[src/rtl/pc_gen_pkg.sv]
// Shared types and constants for the fetch-stage program-counter generator.
// Imported by pc_gen_unit.
package pc_gen_pkg;

    typedef enum logic [1:0] {
        S_BOOT = 2'd0,
        S_RUN  = 2'd1,
        S_HOLD = 2'd2
    } pc_state_e;

    localparam int          PC_ALIGN_BITS        = 2;
    localparam logic [1:0]  PC_ALIGN_MASK        = 2'b11;
    localparam logic [31:0] DEFAULT_RESET_VECTOR = 32'h0000_0000;
    localparam int          DEFAULT_INC          = 4;

endpackage

[src/rtl/pc_gen_if.sv]
// Fetch-side bundle between the PC generator and its neighbours.
// The neighbours are IMEM, the hazard unit, the EX stage and trap logic.
interface pc_gen_if #(
    parameter int XLEN    = 32,
    parameter int EPOCH_W = 2
);
    logic               pc_en;
    logic               fetch_ready;
    logic               br_taken;
    logic [XLEN-1:0]    br_target;
    logic               trap_req;
    logic [XLEN-1:0]    trap_vec;

    logic               fetch_valid;
    logic [XLEN-1:0]    pc;
    logic [XLEN-1:0]    pc_plus4;
    logic [EPOCH_W-1:0] epoch;
    logic               redirect_pending;
    logic               misalign_err;

    // master is the PC generator itself; slave is the surrounding pipeline
    modport master (
        input  pc_en, fetch_ready, br_taken, br_target, trap_req, trap_vec,
        output fetch_valid, pc, pc_plus4, epoch, redirect_pending, misalign_err
    );

    modport slave (
        output pc_en, fetch_ready, br_taken, br_target, trap_req, trap_vec,
        input  fetch_valid, pc, pc_plus4, epoch, redirect_pending, misalign_err
    );
endinterface

[src/rtl/pc_redirect_buf.sv]
// One-entry buffer that holds a redirect while the PC is not allowed to move.
// A capture always overwrites the entry; it wins over a clear in the same cycle.
module pc_redirect_buf #(
    parameter int AW = 30
) (
    input  logic          clk,
    input  logic          reset,
    input  logic          i_capture,
    input  logic          i_clear,
    input  logic [AW-1:0] i_target,
    input  logic          i_misalign,
    output logic          o_valid,
    output logic [AW-1:0] o_target,
    output logic          o_misalign
);
    logic          r_valid;
    logic [AW-1:0] r_target;
    logic          r_misalign;

    always_ff @(posedge clk) begin
        if (reset) begin
            r_valid <= 1'b0;
        end else if (i_capture) begin
            r_valid <= 1'b1;
        end else if (i_clear) begin
            r_valid <= 1'b0;
        end
    end

    // NOTE: payload is not reset on purpose; r_valid qualifies it, so resetting it buys nothing.
    always_ff @(posedge clk) begin
        if (i_capture) begin
            r_target   <= i_target;
            r_misalign <= i_misalign;
        end
    end

    assign o_valid    = r_valid;
    assign o_target   = r_target;
    assign o_misalign = r_misalign;
endmodule

[src/rtl/pc_gen_unit.sv]
// Program-counter generator: boot/run/hold FSM, PC register, epoch counter
// and next-PC selection (trap > branch > buffered redirect > sequential).
module pc_gen_unit
    import pc_gen_pkg::*;
#(
    parameter int              XLEN         = 32,
    parameter logic [XLEN-1:0] RESET_VECTOR = XLEN'(DEFAULT_RESET_VECTOR),
    parameter int              INC          = DEFAULT_INC,
    parameter int              EPOCH_W      = 2
) (
    input logic      clk,
    input logic      reset,
    pc_gen_if.master bus
);
    localparam int AW = XLEN - PC_ALIGN_BITS;

    pc_state_e          r_state;
    pc_state_e          w_state_nxt;
    logic [XLEN-1:0]    r_pc;
    logic [EPOCH_W-1:0] r_epoch;
    logic               r_misalign;

    logic               w_fetch_valid;
    logic               w_can_move;
    logic               w_advance;
    logic               w_live;
    logic [AW-1:0]      w_live_tgt;
    logic               w_live_mis;
    logic               w_pend;
    logic [AW-1:0]      w_pend_tgt;
    logic               w_pend_mis;
    logic               w_redirect;
    logic [AW-1:0]      w_redir_tgt;
    logic               w_redir_mis;
    logic [XLEN-1:0]    w_pc_plus;
    logic               w_unused_trap_lsbs;

    // The request must stay stable while offered and not accepted.
    assign w_can_move = bus.pc_en & (~w_fetch_valid | bus.fetch_ready);
    assign w_advance  = (r_state != S_BOOT) & w_can_move;

    assign w_live     = bus.trap_req | bus.br_taken;
    assign w_live_tgt = bus.trap_req ? bus.trap_vec[XLEN-1:PC_ALIGN_BITS]
                                     : bus.br_target[XLEN-1:PC_ALIGN_BITS];
    assign w_live_mis = ~bus.trap_req & bus.br_taken
                      & (|(bus.br_target[PC_ALIGN_BITS-1:0] & PC_ALIGN_MASK));
    assign w_unused_trap_lsbs = ^bus.trap_vec[PC_ALIGN_BITS-1:0];

    assign w_redirect  = w_advance & (w_live | w_pend);
    assign w_redir_tgt = w_live ? w_live_tgt : w_pend_tgt;
    assign w_redir_mis = w_live ? w_live_mis : w_pend_mis;
    assign w_pc_plus   = r_pc + XLEN'(INC);

    pc_redirect_buf #(
        .AW (AW)
    ) u_redirect_buf (
        .clk        (clk),
        .reset      (reset),
        .i_capture  (w_live & ~w_advance),
        .i_clear    (w_redirect),
        .i_target   (w_live_tgt),
        .i_misalign (w_live_mis),
        .o_valid    (w_pend),
        .o_target   (w_pend_tgt),
        .o_misalign (w_pend_mis)
    );

    // NOTE: sequential state uses non-blocking assignments so every flop samples pre-edge values.
    always_ff @(posedge clk) begin
        if (reset) begin
            r_state <= S_BOOT;
        end else begin
            r_state <= w_state_nxt;
        end
    end

    // NOTE: default assignment first so no path leaves w_state_nxt unassigned (no latch).
    always_comb begin
        w_state_nxt = r_state;
        case (r_state)
            S_BOOT:  w_state_nxt = S_RUN;
            S_RUN:   if (w_live && !w_advance) w_state_nxt = S_HOLD;
            S_HOLD:  if (w_advance) w_state_nxt = S_RUN;
            default: w_state_nxt = S_BOOT;
        endcase
    end

    always_comb begin
        w_fetch_valid = 1'b0;
        case (r_state)
            S_RUN, S_HOLD: w_fetch_valid = 1'b1;
            default:       w_fetch_valid = 1'b0;
        endcase
    end

    always_ff @(posedge clk) begin
        if (reset) begin
            r_pc       <= RESET_VECTOR;
            r_epoch    <= '0;
            r_misalign <= 1'b0;
        end else begin
            r_misalign <= w_redirect & w_redir_mis;
            if (w_advance) begin
                r_pc <= w_redirect ? {w_redir_tgt, {PC_ALIGN_BITS{1'b0}}} : w_pc_plus;
            end
            if (w_redirect) begin
                r_epoch <= r_epoch + EPOCH_W'(1);
            end
        end
    end

    assign bus.fetch_valid      = w_fetch_valid;
    assign bus.pc               = r_pc;
    assign bus.pc_plus4         = w_pc_plus;
    assign bus.epoch            = r_epoch;
    assign bus.redirect_pending = w_pend;
    assign bus.misalign_err     = r_misalign;
endmodule

[src/flat_wrapper.sv]
// flat-port wrapper written by rule: the top's interface ports become plain ports
module pc_gen_unit_flat import pc_gen_pkg::*;
#(
    parameter int              XLEN         = 32,
    parameter logic [XLEN-1:0] RESET_VECTOR = XLEN'(DEFAULT_RESET_VECTOR),
    parameter int              INC          = DEFAULT_INC,
    parameter int              EPOCH_W      = 2
)
  (clk, reset, bus_pc_en, bus_fetch_ready, bus_br_taken, bus_br_target, bus_trap_req, bus_trap_vec, bus_fetch_valid, bus_pc, bus_pc_plus4, bus_epoch, bus_redirect_pending, bus_misalign_err);
  pc_gen_if #(.XLEN(XLEN), .EPOCH_W(EPOCH_W)) bus_i ();
  input logic clk;
  input logic reset;
  input wire logic [$bits(bus_i.pc_en)-1:0] bus_pc_en;
  input wire logic [$bits(bus_i.fetch_ready)-1:0] bus_fetch_ready;
  input wire logic [$bits(bus_i.br_taken)-1:0] bus_br_taken;
  input wire logic [$bits(bus_i.br_target)-1:0] bus_br_target;
  input wire logic [$bits(bus_i.trap_req)-1:0] bus_trap_req;
  input wire logic [$bits(bus_i.trap_vec)-1:0] bus_trap_vec;
  output wire logic [$bits(bus_i.fetch_valid)-1:0] bus_fetch_valid;
  output wire logic [$bits(bus_i.pc)-1:0] bus_pc;
  output wire logic [$bits(bus_i.pc_plus4)-1:0] bus_pc_plus4;
  output wire logic [$bits(bus_i.epoch)-1:0] bus_epoch;
  output wire logic [$bits(bus_i.redirect_pending)-1:0] bus_redirect_pending;
  output wire logic [$bits(bus_i.misalign_err)-1:0] bus_misalign_err;
  assign bus_i.pc_en = bus_pc_en;
  assign bus_i.fetch_ready = bus_fetch_ready;
  assign bus_i.br_taken = bus_br_taken;
  assign bus_i.br_target = bus_br_target;
  assign bus_i.trap_req = bus_trap_req;
  assign bus_i.trap_vec = bus_trap_vec;
  assign bus_fetch_valid = bus_i.fetch_valid;
  assign bus_pc = bus_i.pc;
  assign bus_pc_plus4 = bus_i.pc_plus4;
  assign bus_epoch = bus_i.epoch;
  assign bus_redirect_pending = bus_i.redirect_pending;
  assign bus_misalign_err = bus_i.misalign_err;
  pc_gen_unit #(.XLEN(XLEN), .RESET_VECTOR(RESET_VECTOR), .INC(INC), .EPOCH_W(EPOCH_W)) u_core (.clk(clk), .reset(reset), .bus(bus_i));
endmodule
[config.mk]
export PLATFORM = asap7
export DESIGN_NAME = pc_gen_unit_flat
export DESIGN_NICKNAME = d
export VERILOG_FILES = /design/src/rtl/pc_gen_pkg.sv /design/src/rtl/pc_gen_if.sv /design/src/rtl/pc_redirect_buf.sv /design/src/rtl/pc_gen_unit.sv /design/src/flat_wrapper.sv
export SDC_FILE = /design/constraint.sdc
export NUM_CORES = 1
export LEC_CHECK = 0
export BUFFER_PORTS_ARGS = -buffer_cell BUFx2_ASAP7_75t_R
export CAP_MARGIN = 10
export CORE_MARGIN = 1
export CORE_UTILIZATION = 49
export CORNER = TC
export DETAILED_ROUTE_END_ITERATION = 12
export PLACE_DENSITY = 0.78
export SYNTH_ARGS = -nofsm -noshare
export SYNTH_HDL_FRONTEND = slang
export SYNTH_HIERARCHICAL = 1
export SYNTH_MINIMUM_KEEP_SIZE = 0
export SYNTH_SLANG_ARGS = --single-unit
[constraint.sdc]
# times in ps, capacitances in fF
create_clock -name clk -period 320 [get_ports clk]
set_clock_uncertainty 5 [all_clocks]
set_input_delay 64 -clock clk [delete_from_list [all_inputs] [get_ports clk]]
set_output_delay 64 -clock clk [all_outputs]
set_load 1 [all_outputs]
==> results.toml, run 1 <==
[logic_synthesis]
synth-async-reset-ratio_pct = 0
netlist_area_sq_um = 68.47
syn_avg_cell_area_sq_um = 0.1147
synth_seq_area_share_pct = 28.53
yosysWarnings = 34
netlist_instances = 597
ys_ff_latch = 67
ys_types = 37
synth_flop_cell = "DFFHQNx1"

[timing]
slew-limit-headroom_pct = 71.36
fin_crit_sh_pct = 126.7
worst_pin_slew_ps = 91.63
slew_violations = 0
clock.fmax_mhz = 2466
rsz0062_at_grt = "true"
post-route-worst-setup-slack_ps = -85.43
fin_crit_ps = 405.4
hold_violations = 0
setup-violations-final = 30

[drt]
wl_per_cell_um = 1.955
drc = 0
vias_per_cell = 6.880
drtPass1Iterations = 4
wirelength_um = 1728
antenna_left = 0
route.vias.total = 6082
drt_iter0_markers = 131

[critical_path]
arrival_ps = 336
start_kind = "flip-flop"
required_ps = 251
reg2reg_from = "u_core/bus.pc[2]$_SDFFE_PP0P_"
r2r_end = "u_core/bus.pc[12]$_SDFFE_PP0P_"
reg2reg_slack_ps = -11
crit_path_max_fanout = 6
worstRegToRegCells = 10
end_kind = "primary output"
path_class = "reg -> out"

[cts]
cts.sinks = 67
holdBufCountCts = 0
clkLatencyLatePin_ps = 63
cts_tree = "built"
path_clk_slew_ps = 22
clk_path_buf_depth = 2
clockRootBuffer = "BUFx4"
htree_levels = 3
cts_made_buffers = 9

[global_routing]
grt_max_degree = 33
first_global_vias = 5819
m2_usage_pct = 25.70
grtUsagem4_pct = 4.515
track_usage_pct = 11.03
grt-busiest-layer = "M2"
grt-ovfl-total = 0
grt_pass1_wl_um = 2751
m3_usage_pct = 20.53

[place]
detailed_place_hpwl_um = 1346
port_buffers = 132
dpl-instance-area_sq_um = 83.14
place.gp.congestion = 0.5722
post-place-ws_ps = -18.91
place_inst = 840

[finish]
areaGrowthSynthToFinish_pct = 28.79
drive_gt1_share_pct = 52.38
instances_no_fill = 884
utilization_pct = 64.52
nets = 864
fin_area_sq_um = 88.18
num-fill-cells = 680
antenna_cells = 0

[job]
drv_cap = 0

[min_path]
min_from = "reset"
hold_depth = 3
hp-class = "in -> reg"
holdPathEnd = "u_core/bus.pc[30]$_SDFFE_PP0P_"

[die]
initial_core_util_pct = 50.10
core_area_sq_um = 136.7
fp.dieW_um = 13.82
die-area_sq_um = 191.0
die_y_um = 13.82
io_pins = 139
placementRows = 43

[power_and_ir_drop]
cellLeakagePower_uw = 0.09147
irDropWorstVdd_v = 0.002850
p_per_area_nw_per_um2 = 7787
power_uw = 686.6

[outcome]
violations = "setup timing"
status = "finished, violations left"
## synth_stat cells (all sizes together) (2+ instances only)
| master | instances | share of area [%] |
|---|---|---|
| OR4 | 23 | 3.4 |
| INV | 78 | 5.0 |
| OA21 | 35 | 5.2 |
| AND3 | 13 | 1.7 |
| AND2 | 45 | 5.7 |
| AO21 | 92 | 12 |
| XNOR2 | 18 | 4.2 |
| XOR2 | 2 | 0.47 |
| BUF | 49 | 6.4 |
| AOI221 | 3 | 0.89 |
| OA211 | 26 | 4.4 |
| OR5 | 2 | 0.34 |
| AOI22 | 2 | 0.43 |
| DFFHQN | 67 | 29 |
| OAI21 | 10 | 1.7 |
| OR2 | 9 | 1.1 |
| NOR3 | 3 | 0.70 |
| NOR2 | 47 | 6.0 |
| MAJ | 2 | 0.38 |
| AND4 | 2 | 0.30 |
| AO221 | 2 | 0.43 |
| AOI211 | 4 | 1.0 |
| AOI21 | 7 | 1.2 |
| NAND2 | 4 | 0.51 |
| AO32 | 2 | 0.34 |
| OR3 | 44 | 5.6 |
## layout by cell type (no fill, tap or decap), types with 3 or more instances in the layout
cell type  instances
OAI21x1           10
BUFx2            109
INVx1             78
OR4x1             23
AND2x2            45
BUFx3            110
AOI221x1           3
AOI211x1           4
BUFx6f            14
DFFHQNx1          67
AO21x2            28
BUFx4              9
AOI21x1            7
OR2x2              9
OR3x1             43
TIELOx1            4
NAND2x1            4
BUFx4f             3
OA21x2            35
AND3x1            13
OA211x2           26
NOR2x1            46
AO21x1            64
XNOR2x2           17
## per-stage QoR
stage | setup TNS [ps] | hold WS, ps
6_report | -1694 | 38.14
5_1_grt | -2008 | 35.71
4_1_cts | -1604 | 37.02
3_5_place_dp | -171.1 | 62.84
3_3_place_gp | -139.8 | 62.66
2_1_floorplan | -94.31 | 61.25
## repair_timing
item / 4_1_cts / 5_1_grt
resized for setup: 26 / 14
pin swaps: 25 / 20
setup buffers: 16 / 17
endpoints found under the setup margin: 25 / 32
## power by group
part	switching (uW)	internal (uW)
combinational	97.7	120
clock	85.9	82.1
sequential	18.9	282
## final cells by class
class	count	area [sq um]	area share (%)
Tap cell	86	2.508	2.844
Tie cell	4	0.1750	0.1984
Clock inverter	1	0.07290	0.08267
Inverter	78	3.412	3.869
Timing Repair Buffer	232	19.58	22.21
Clock buffer	14	1.502	1.703
Multi-Input combinational cell	402	41.39	46.94
Sequential cell	67	19.54	22.16
## routing by layer
metal	share of wire [%]	routed length, um
M7	0	0
M2	38	649
M4	14	235
M6	0	0
M5	3.2	55
M3	46	787
## how the worst max path moves through the flow
stage	start	endpoint
3_3_place_gp	u_core/bus.pc[8]$_SDFFE_PP0P_	bus_pc_plus4[23]
6_report	u_core/bus.pc[8]$_SDFFE_PP0P_	bus_pc_plus4[23]
3_5_place_dp	u_core/bus.pc[8]$_SDFFE_PP0P_	bus_pc_plus4[23]
4_1_cts	u_core/bus.pc[5]$_SDFFE_PP0P_	bus_pc_plus4[23]
2_1_floorplan	u_core/bus.pc[2]$_SDFFE_PP0P_	bus_pc_plus4[23]
5_1_grt	u_core/bus.pc[8]$_SDFFE_PP0P_	bus_pc_plus4[23]
## critical path, stage by stage, from the launching register on
cell,delay (ps)
DFFHQNx1,57
OR4x1,57
OR3x2,50
OR4x1,54
OAI21x1,17
AND2x2,22
BUFx3,16
## cell families (layout without fill, tap and decap cells)
group / after synthesis / in the layout / synth area share, %
buffers and inverters: 127 / 325 / 11.41
other: 1 / 4 / 0.06388
AO/OA/AOI/OAI: 186 / 186 / 29.00
adder cells (fa/ha/maj): 2 / 2 / 0.3833
XOR/XNOR: 20 / 20 / 4.706
AND/OR/NAND/NOR: 194 / 194 / 25.89
flip-flops: 67 / 67 / 28.53
## flip-flops by register name, indices dropped and copies added (netlist names)
| signal | cells |
|---|---|
| u_core/bus.epoch | 2 |
| u_core/bus.misalign_err | 1 |
| u_core/bus.pc | 30 |
| u_core/r_state | 2 |
| u_core/u_redirect_buf/o_misalign | 1 |
| u_core/u_redirect_buf/o_target | 30 |
| u_core/u_redirect_buf/o_valid | 1 |
(Power assumes the default switching activity.)
==> run 2, diff against run 1 <==
- SETUP_SLACK_MARGIN: unset -> 50.0
==> run 2 against run 1 <==
Compared with the run above:
- the flow still finishes with violations (setup timing)
- combinational power up 10%
- fmax is 1.9% higher
- worst hold slack better by 0.33 ps
- first-iteration DRC count shrank 22%
- clock-buffer cell count up 1
- setup slack improved by 7.4 ps
- register-to-register slack better by 2 ps
- sequential power is 2% higher
- sequential share of layout area fell by 1.5 points
- largest cell class unchanged
==> results.toml, run 2 (synthesis results as in run 1) <==
[power_and_ir_drop]
clockPowerShare_pct = 25.6
power_uw = 735.0
irDropWorstVdd_v = 0.003113
cellLeakagePower_uw = 0.1045
switching_share_pct = 29.69
p_sw_uw = 218.2
seq_power_share_pct = 41.7
p_per_area_nw_per_um2 = 7771
combPwrFrac_pct = 32.6
p_int_uw = 516.6

[critical_path]
path_class = "reg -> out"
start_kind = "flip-flop"
crit_path_max_fanout = 5
required_ps = 251
end_kind = "primary output"
arrival_ps = 329

[drt]
route.m3.wl_um = 864
antenna_left = 0
route.vias.total = 6340
drt_iter0_markers = 102
wl_per_cell_um = 2.021
vias_per_cell = 6.959
wirelength_um = 1841
route.layer.m2.wl_um = 656
m4WireLength_um = 255
drtPass1Iterations = 4
drc = 0

[cts]
clockRootBuffer = "BUFx4"
holdBufCountCts = 0
clk_path_buf_depth = 2
htree_levels = 3
path_clk_slew_ps = 22
cts_made_buffers = 9
cts.sinks = 67
clkLatencyLatePin_ps = 63
cts_tree = "built"

[die]
fp.dieW_um = 13.82
initial_core_util_pct = 50.10
io_pins = 139
placementRows = 43
die-area_sq_um = 191.0
die_y_um = 13.82
core_area_sq_um = 136.7

[timing]
rsz0062_at_grt = "true"
post-route-worst-setup-slack_ps = -78.05
clock.fmax_mhz = 2512
hold_violations = 0
fin_crit_sh_pct = 124.4
fin_crit_ps = 398.0
slew_violations = 0
hold_slack_ps = 38.47
slew-limit-headroom_pct = 73.11
setup-violations-final = 31
worst_pin_slew_ps = 86.06

[finish]
antenna_cells = 0
nets = 891
mostFrequentLayoutCell = "BUFx3"
layout_common_cells = "BUFx3, BUFx2, INVx1, DFFHQNx1, AO21x1"
fin_area_sq_um = 94.58
drive_gt1_share_pct = 59.03
areaGrowthSynthToFinish_pct = 38.14

[place]
port_buffers = 132
place.gp.congestion = 0.5479
detailed_place_hpwl_um = 1361
dpl-instance-area_sq_um = 84.72

[global_routing]
grt_max_degree = 33
grt_pass1_wl_um = 2786
first_global_vias = 5856
grt-ovfl-total = 0
track_usage_pct = 11.25

[outcome]
status = "finished, violations left"
violations = "setup timing"

[job]
drv_cap = 0

[min_path]
hp-class = "in -> reg"
==> run 2: cell types whose count changed in the layout (fill, tap and decap cells not counted), sizes merged <==
cell / before / now
BUF: 246 / 274
INV: 79 / 78
==> run 2: path summary, 6_finish.rpt <==
| path | start | to | slack [ps] | depth (start not counted) |
|---|---|---|---|---|
| worst max-delay path | u_core/bus.pc[2]$_SDFFE_PP0P_ | bus_pc_plus4[23] | -78 | 6 |
| worst min-delay path | bus_br_target[16] | u_core/u_redirect_buf/o_target[14]$_DFFE_PP_ | 38 | 3 |
| worst max register to register | u_core/bus.pc[13]$_SDFFE_PP0P_ | u_core/bus.pc[31]$_SDFFE_PP0P_ | -10 | 10 |
| worst min register to register | u_core/u_redirect_buf/o_misalign$_DFFE_PP_ | u_core/u_redirect_buf/o_misalign$_DFFE_PP_ | 64 | 2 |
==> run 2: cell type report <==
type,instances,area [sq um]
Multi-Input combinational cell,402,43.48
Fill cell,654,42.09
Timing Repair Buffer,259,23.39
Sequential cell,67,19.54
Inverter,78,3.703
Tap cell,86,2.508
Clock buffer,15,1.793
Tie cell,4,0.1750
==> run 2: metal layers <==
metal  GRT usage (%)  up-vias  part of all wire, %
M1                 -     2465                    -
M2             25.51     3292                   36
M3             21.53      504                   47
M4             4.185       79                   14
M5             3.850        0                  3.5
M6                 0        0                    0
M7                 0        -                    0
==> run 2: power groups by stage <==
stage	sequential, uW	combinational (uW)	clock, uW
after floorplan	318	164	0
after global placement	316	213	0
after detailed placement	317	216	0
after CTS	307	228	188
after global routing	308	250	197
final	307	240	188
==> run 2: critical path, cell delays in order (launching register included) <==
cell      delay [ps]
DFFHQNx1          56
OR4x1             51
OR3x2             47
OR4x1             55
OAI21x1           17
AND2x2            22
BUFx3             16
==> run 2: what timing repair did <==
action                                  CTS  global route
cloned                                    0             0
setup buffers                            35            23
resized for setup                        58            40
endpoints found under the setup margin   82            65
pin swaps                                49            30
==> run 2: stage by stage <==
| step | worst slack [ps] | instances | util [%] | TNS [ps] |
|---|---|---|---|---|
| after global placement | -6.940 | 838 | 61.99 | -34.80 |
| after floorplan | -28.29 | 600 | - | -93.73 |
| after detailed placement | -8.501 | 838 | 61.99 | -54.14 |
| final | -78.05 | 911 | 69.20 | -1780 |
| after global routing | -87.74 | 911 | 69.20 | -2038 |
| after CTS | -75.75 | 888 | 66.79 | -1503 |
==> run 3, diff against run 2 <==
- CORE_UTILIZATION: 49 -> 50
- PLACE_DENSITY: 0.78 -> 0.77
- clock period: 320 -> 428 ps (I/O delays scaled with it)
==> run 3 against run 2 <==
Compared with the run above:
- the flow now finishes without violations
- sequential cell count unchanged
- clock power down 20%
- non-clock buffer count down 66
- design area down 10%
- register-to-register slack better by 100 ps
- critical endpoint unchanged
==> results.toml, run 3 (synthesis results as in run 1) <==
[critical_path]
arrival_ps = 336
path_depth = 6
crit_path_max_fanout = 6
reg2reg_slack_ps = 91
crit_buf_inv = 1
slowest_stage = "OR4x2"
end_kind = "primary output"
worstRegToRegCells = 7
path_cells = "OR4x2 -> OR3x2 -> OR4x2 -> OAI21x1 -> AND2x2 -> BUFx3"
r2r_end = "u_core/bus.pc[13]$_SDFFE_PP0P_"
reg2reg_from = "u_core/u_redirect_buf/o_valid$_SDFFE_PP0P_"
cp_top_family = "simple AND/OR/NAND/NOR gates"
path_class = "reg -> out"
max_stage_delay_ps = 57
required_ps = 337
crit_top_cell = "OR4x2"
start_kind = "flip-flop"

[outcome]
status = "finished clean"

[global_routing]
first_global_vias = 5423
track_usage_pct = 10.69
grt_pass1_wl_um = 2639
grt-ovfl-total = 0
grt_max_degree = 33

[cts]
cts_made_buffers = 9
holdBufCountCts = 0
clkLatencyLatePin_ps = 62
clk_path_buf_depth = 2
htree_levels = 3
cts.sinks = 67
clockRootBuffer = "BUFx4"
cts_tree = "built"
path_clk_slew_ps = 23

[timing]
slew_violations = 0
setup-violations-final = 0
slew-limit-headroom_pct = 55.07
rsz0062_at_grt = "true"
clock.fmax_mhz = 2344
post-route-worst-setup-slack_ps = 1.453
fin_crit_ps = 426.5
setup_tns_ps = 0
fin_crit_sh_pct = 99.66
hold_violations = 0
worst_pin_slew_ps = 143.8

[drt]
vias_per_cell = 6.994
wl_per_cell_um = 1.999
drc = 0
drt_iter0_markers = 141
wirelength_um = 1691
drtPass1Iterations = 4
antenna_left = 0
route.vias.total = 5917

[finish]
nets = 825
mostFrequentLayoutCell = "BUFx2"
num-fill-cells = 682
instances_no_fill = 846
multi_input_area_sq_um = 41.54
layout_common_cells = "BUFx2, INVx1, BUFx3"
areaGrowthSynthToFinish_pct = 23.98
seq_area_sq_um = 19.57
antenna_cells = 0
drive_gt1_share_pct = 51.05
utilization_pct = 62.68
fin_area_sq_um = 84.88

[place]
place.gp.congestion = 0.5519
post-place-ws_ps = 36.68
detailed_place_hpwl_um = 1252
dpl-instance-area_sq_um = 78.34
place_inst = 790
port_buffers = 132

[min_path]
hold_depth = 2
hp-class = "in -> reg"
min_from = "reset"
holdPathEnd = "u_core/bus.pc[15]$_SDFFE_PP0P_"

[job]
drv_cap = 0

[power_and_ir_drop]
p_per_area_nw_per_um2 = 6229
irDropWorstVdd_v = 0.002698
cellLeakagePower_uw = 0.08481

[die]
fp.dieW_um = 13.70
die_y_um = 13.70
io_pins = 139
core_area_sq_um = 135.4
placementRows = 43
initial_core_util_pct = 50.56
die-area_sq_um = 187.7
[run 3: what timing repair did]
| item | in CTS | in global routing |
|---|---|---|
| setup buffers | 21 | 19 |
| endpoints found under the setup margin | 24 | 24 |
| gates resized for setup | 33 | 7 |
| pin swaps | 26 | 22 |
[run 3: worst max path at each step]
stage / startpoint / to
detailed placement: u_core/bus.pc[5]$_SDFFE_PP0P_ / bus_pc_plus4[23]
finish: u_core/bus.pc[5]$_SDFFE_PP0P_ / bus_pc_plus4[23]
floorplan: u_core/bus.pc[2]$_SDFFE_PP0P_ / bus_pc_plus4[23]
global route: u_core/bus.pc[5]$_SDFFE_PP0P_ / bus_pc_plus4[23]
global placement: u_core/bus.pc[5]$_SDFFE_PP0P_ / bus_pc_plus4[23]
CTS: u_core/bus.pc[8]$_SDFFE_PP0P_ / bus_pc_plus4[23]
[run 3: routing by layer]
metal	vias to the layer above	track usage, %	routed length (um)
M1	2334	-	-
M2	3061	25.27	644
M3	436	20.28	784
M4	86	3.163	199
M5	0	3.519	62
M6	0	0	0
M7	-	0	0
[run 3: per-stage QoR]
stage	hold slack (ps)	power [uW]
floorplan	61.25	347.7
global route	54.57	544.1
finish	54.11	528.7
detailed placement	63.00	378.8
CTS	52.05	525.9
global placement	62.48	376.6
[run 3: final cells by class]
| class | instances | area share (%) |
|---|---|---|
| timing repair buffer | 193 | 18.45 |
| tap | 86 | 2.954 |
| sequential | 67 | 23.05 |
| tie | 4 | 0.2061 |
| clock inverter | 2 | 0.1718 |
| inverter | 78 | 4.036 |
| clock buffer | 14 | 2.199 |
| multi-input combinational | 402 | 48.94 |
[run 3: where the power goes]
group	switching (uW)	internal, uW
registers	15.6	211
logic	69.5	82.3
clock network	67.5	83.2
[run 3: worst register-to-register path, stage delays in order (launching register included)]
cell	delay, ps
DFFHQNx1	58
INVx1	42
INVx1	57
BUFx3	52
OR3x1	38
OA21x2	20
OA211x2	36
OA21x2	25
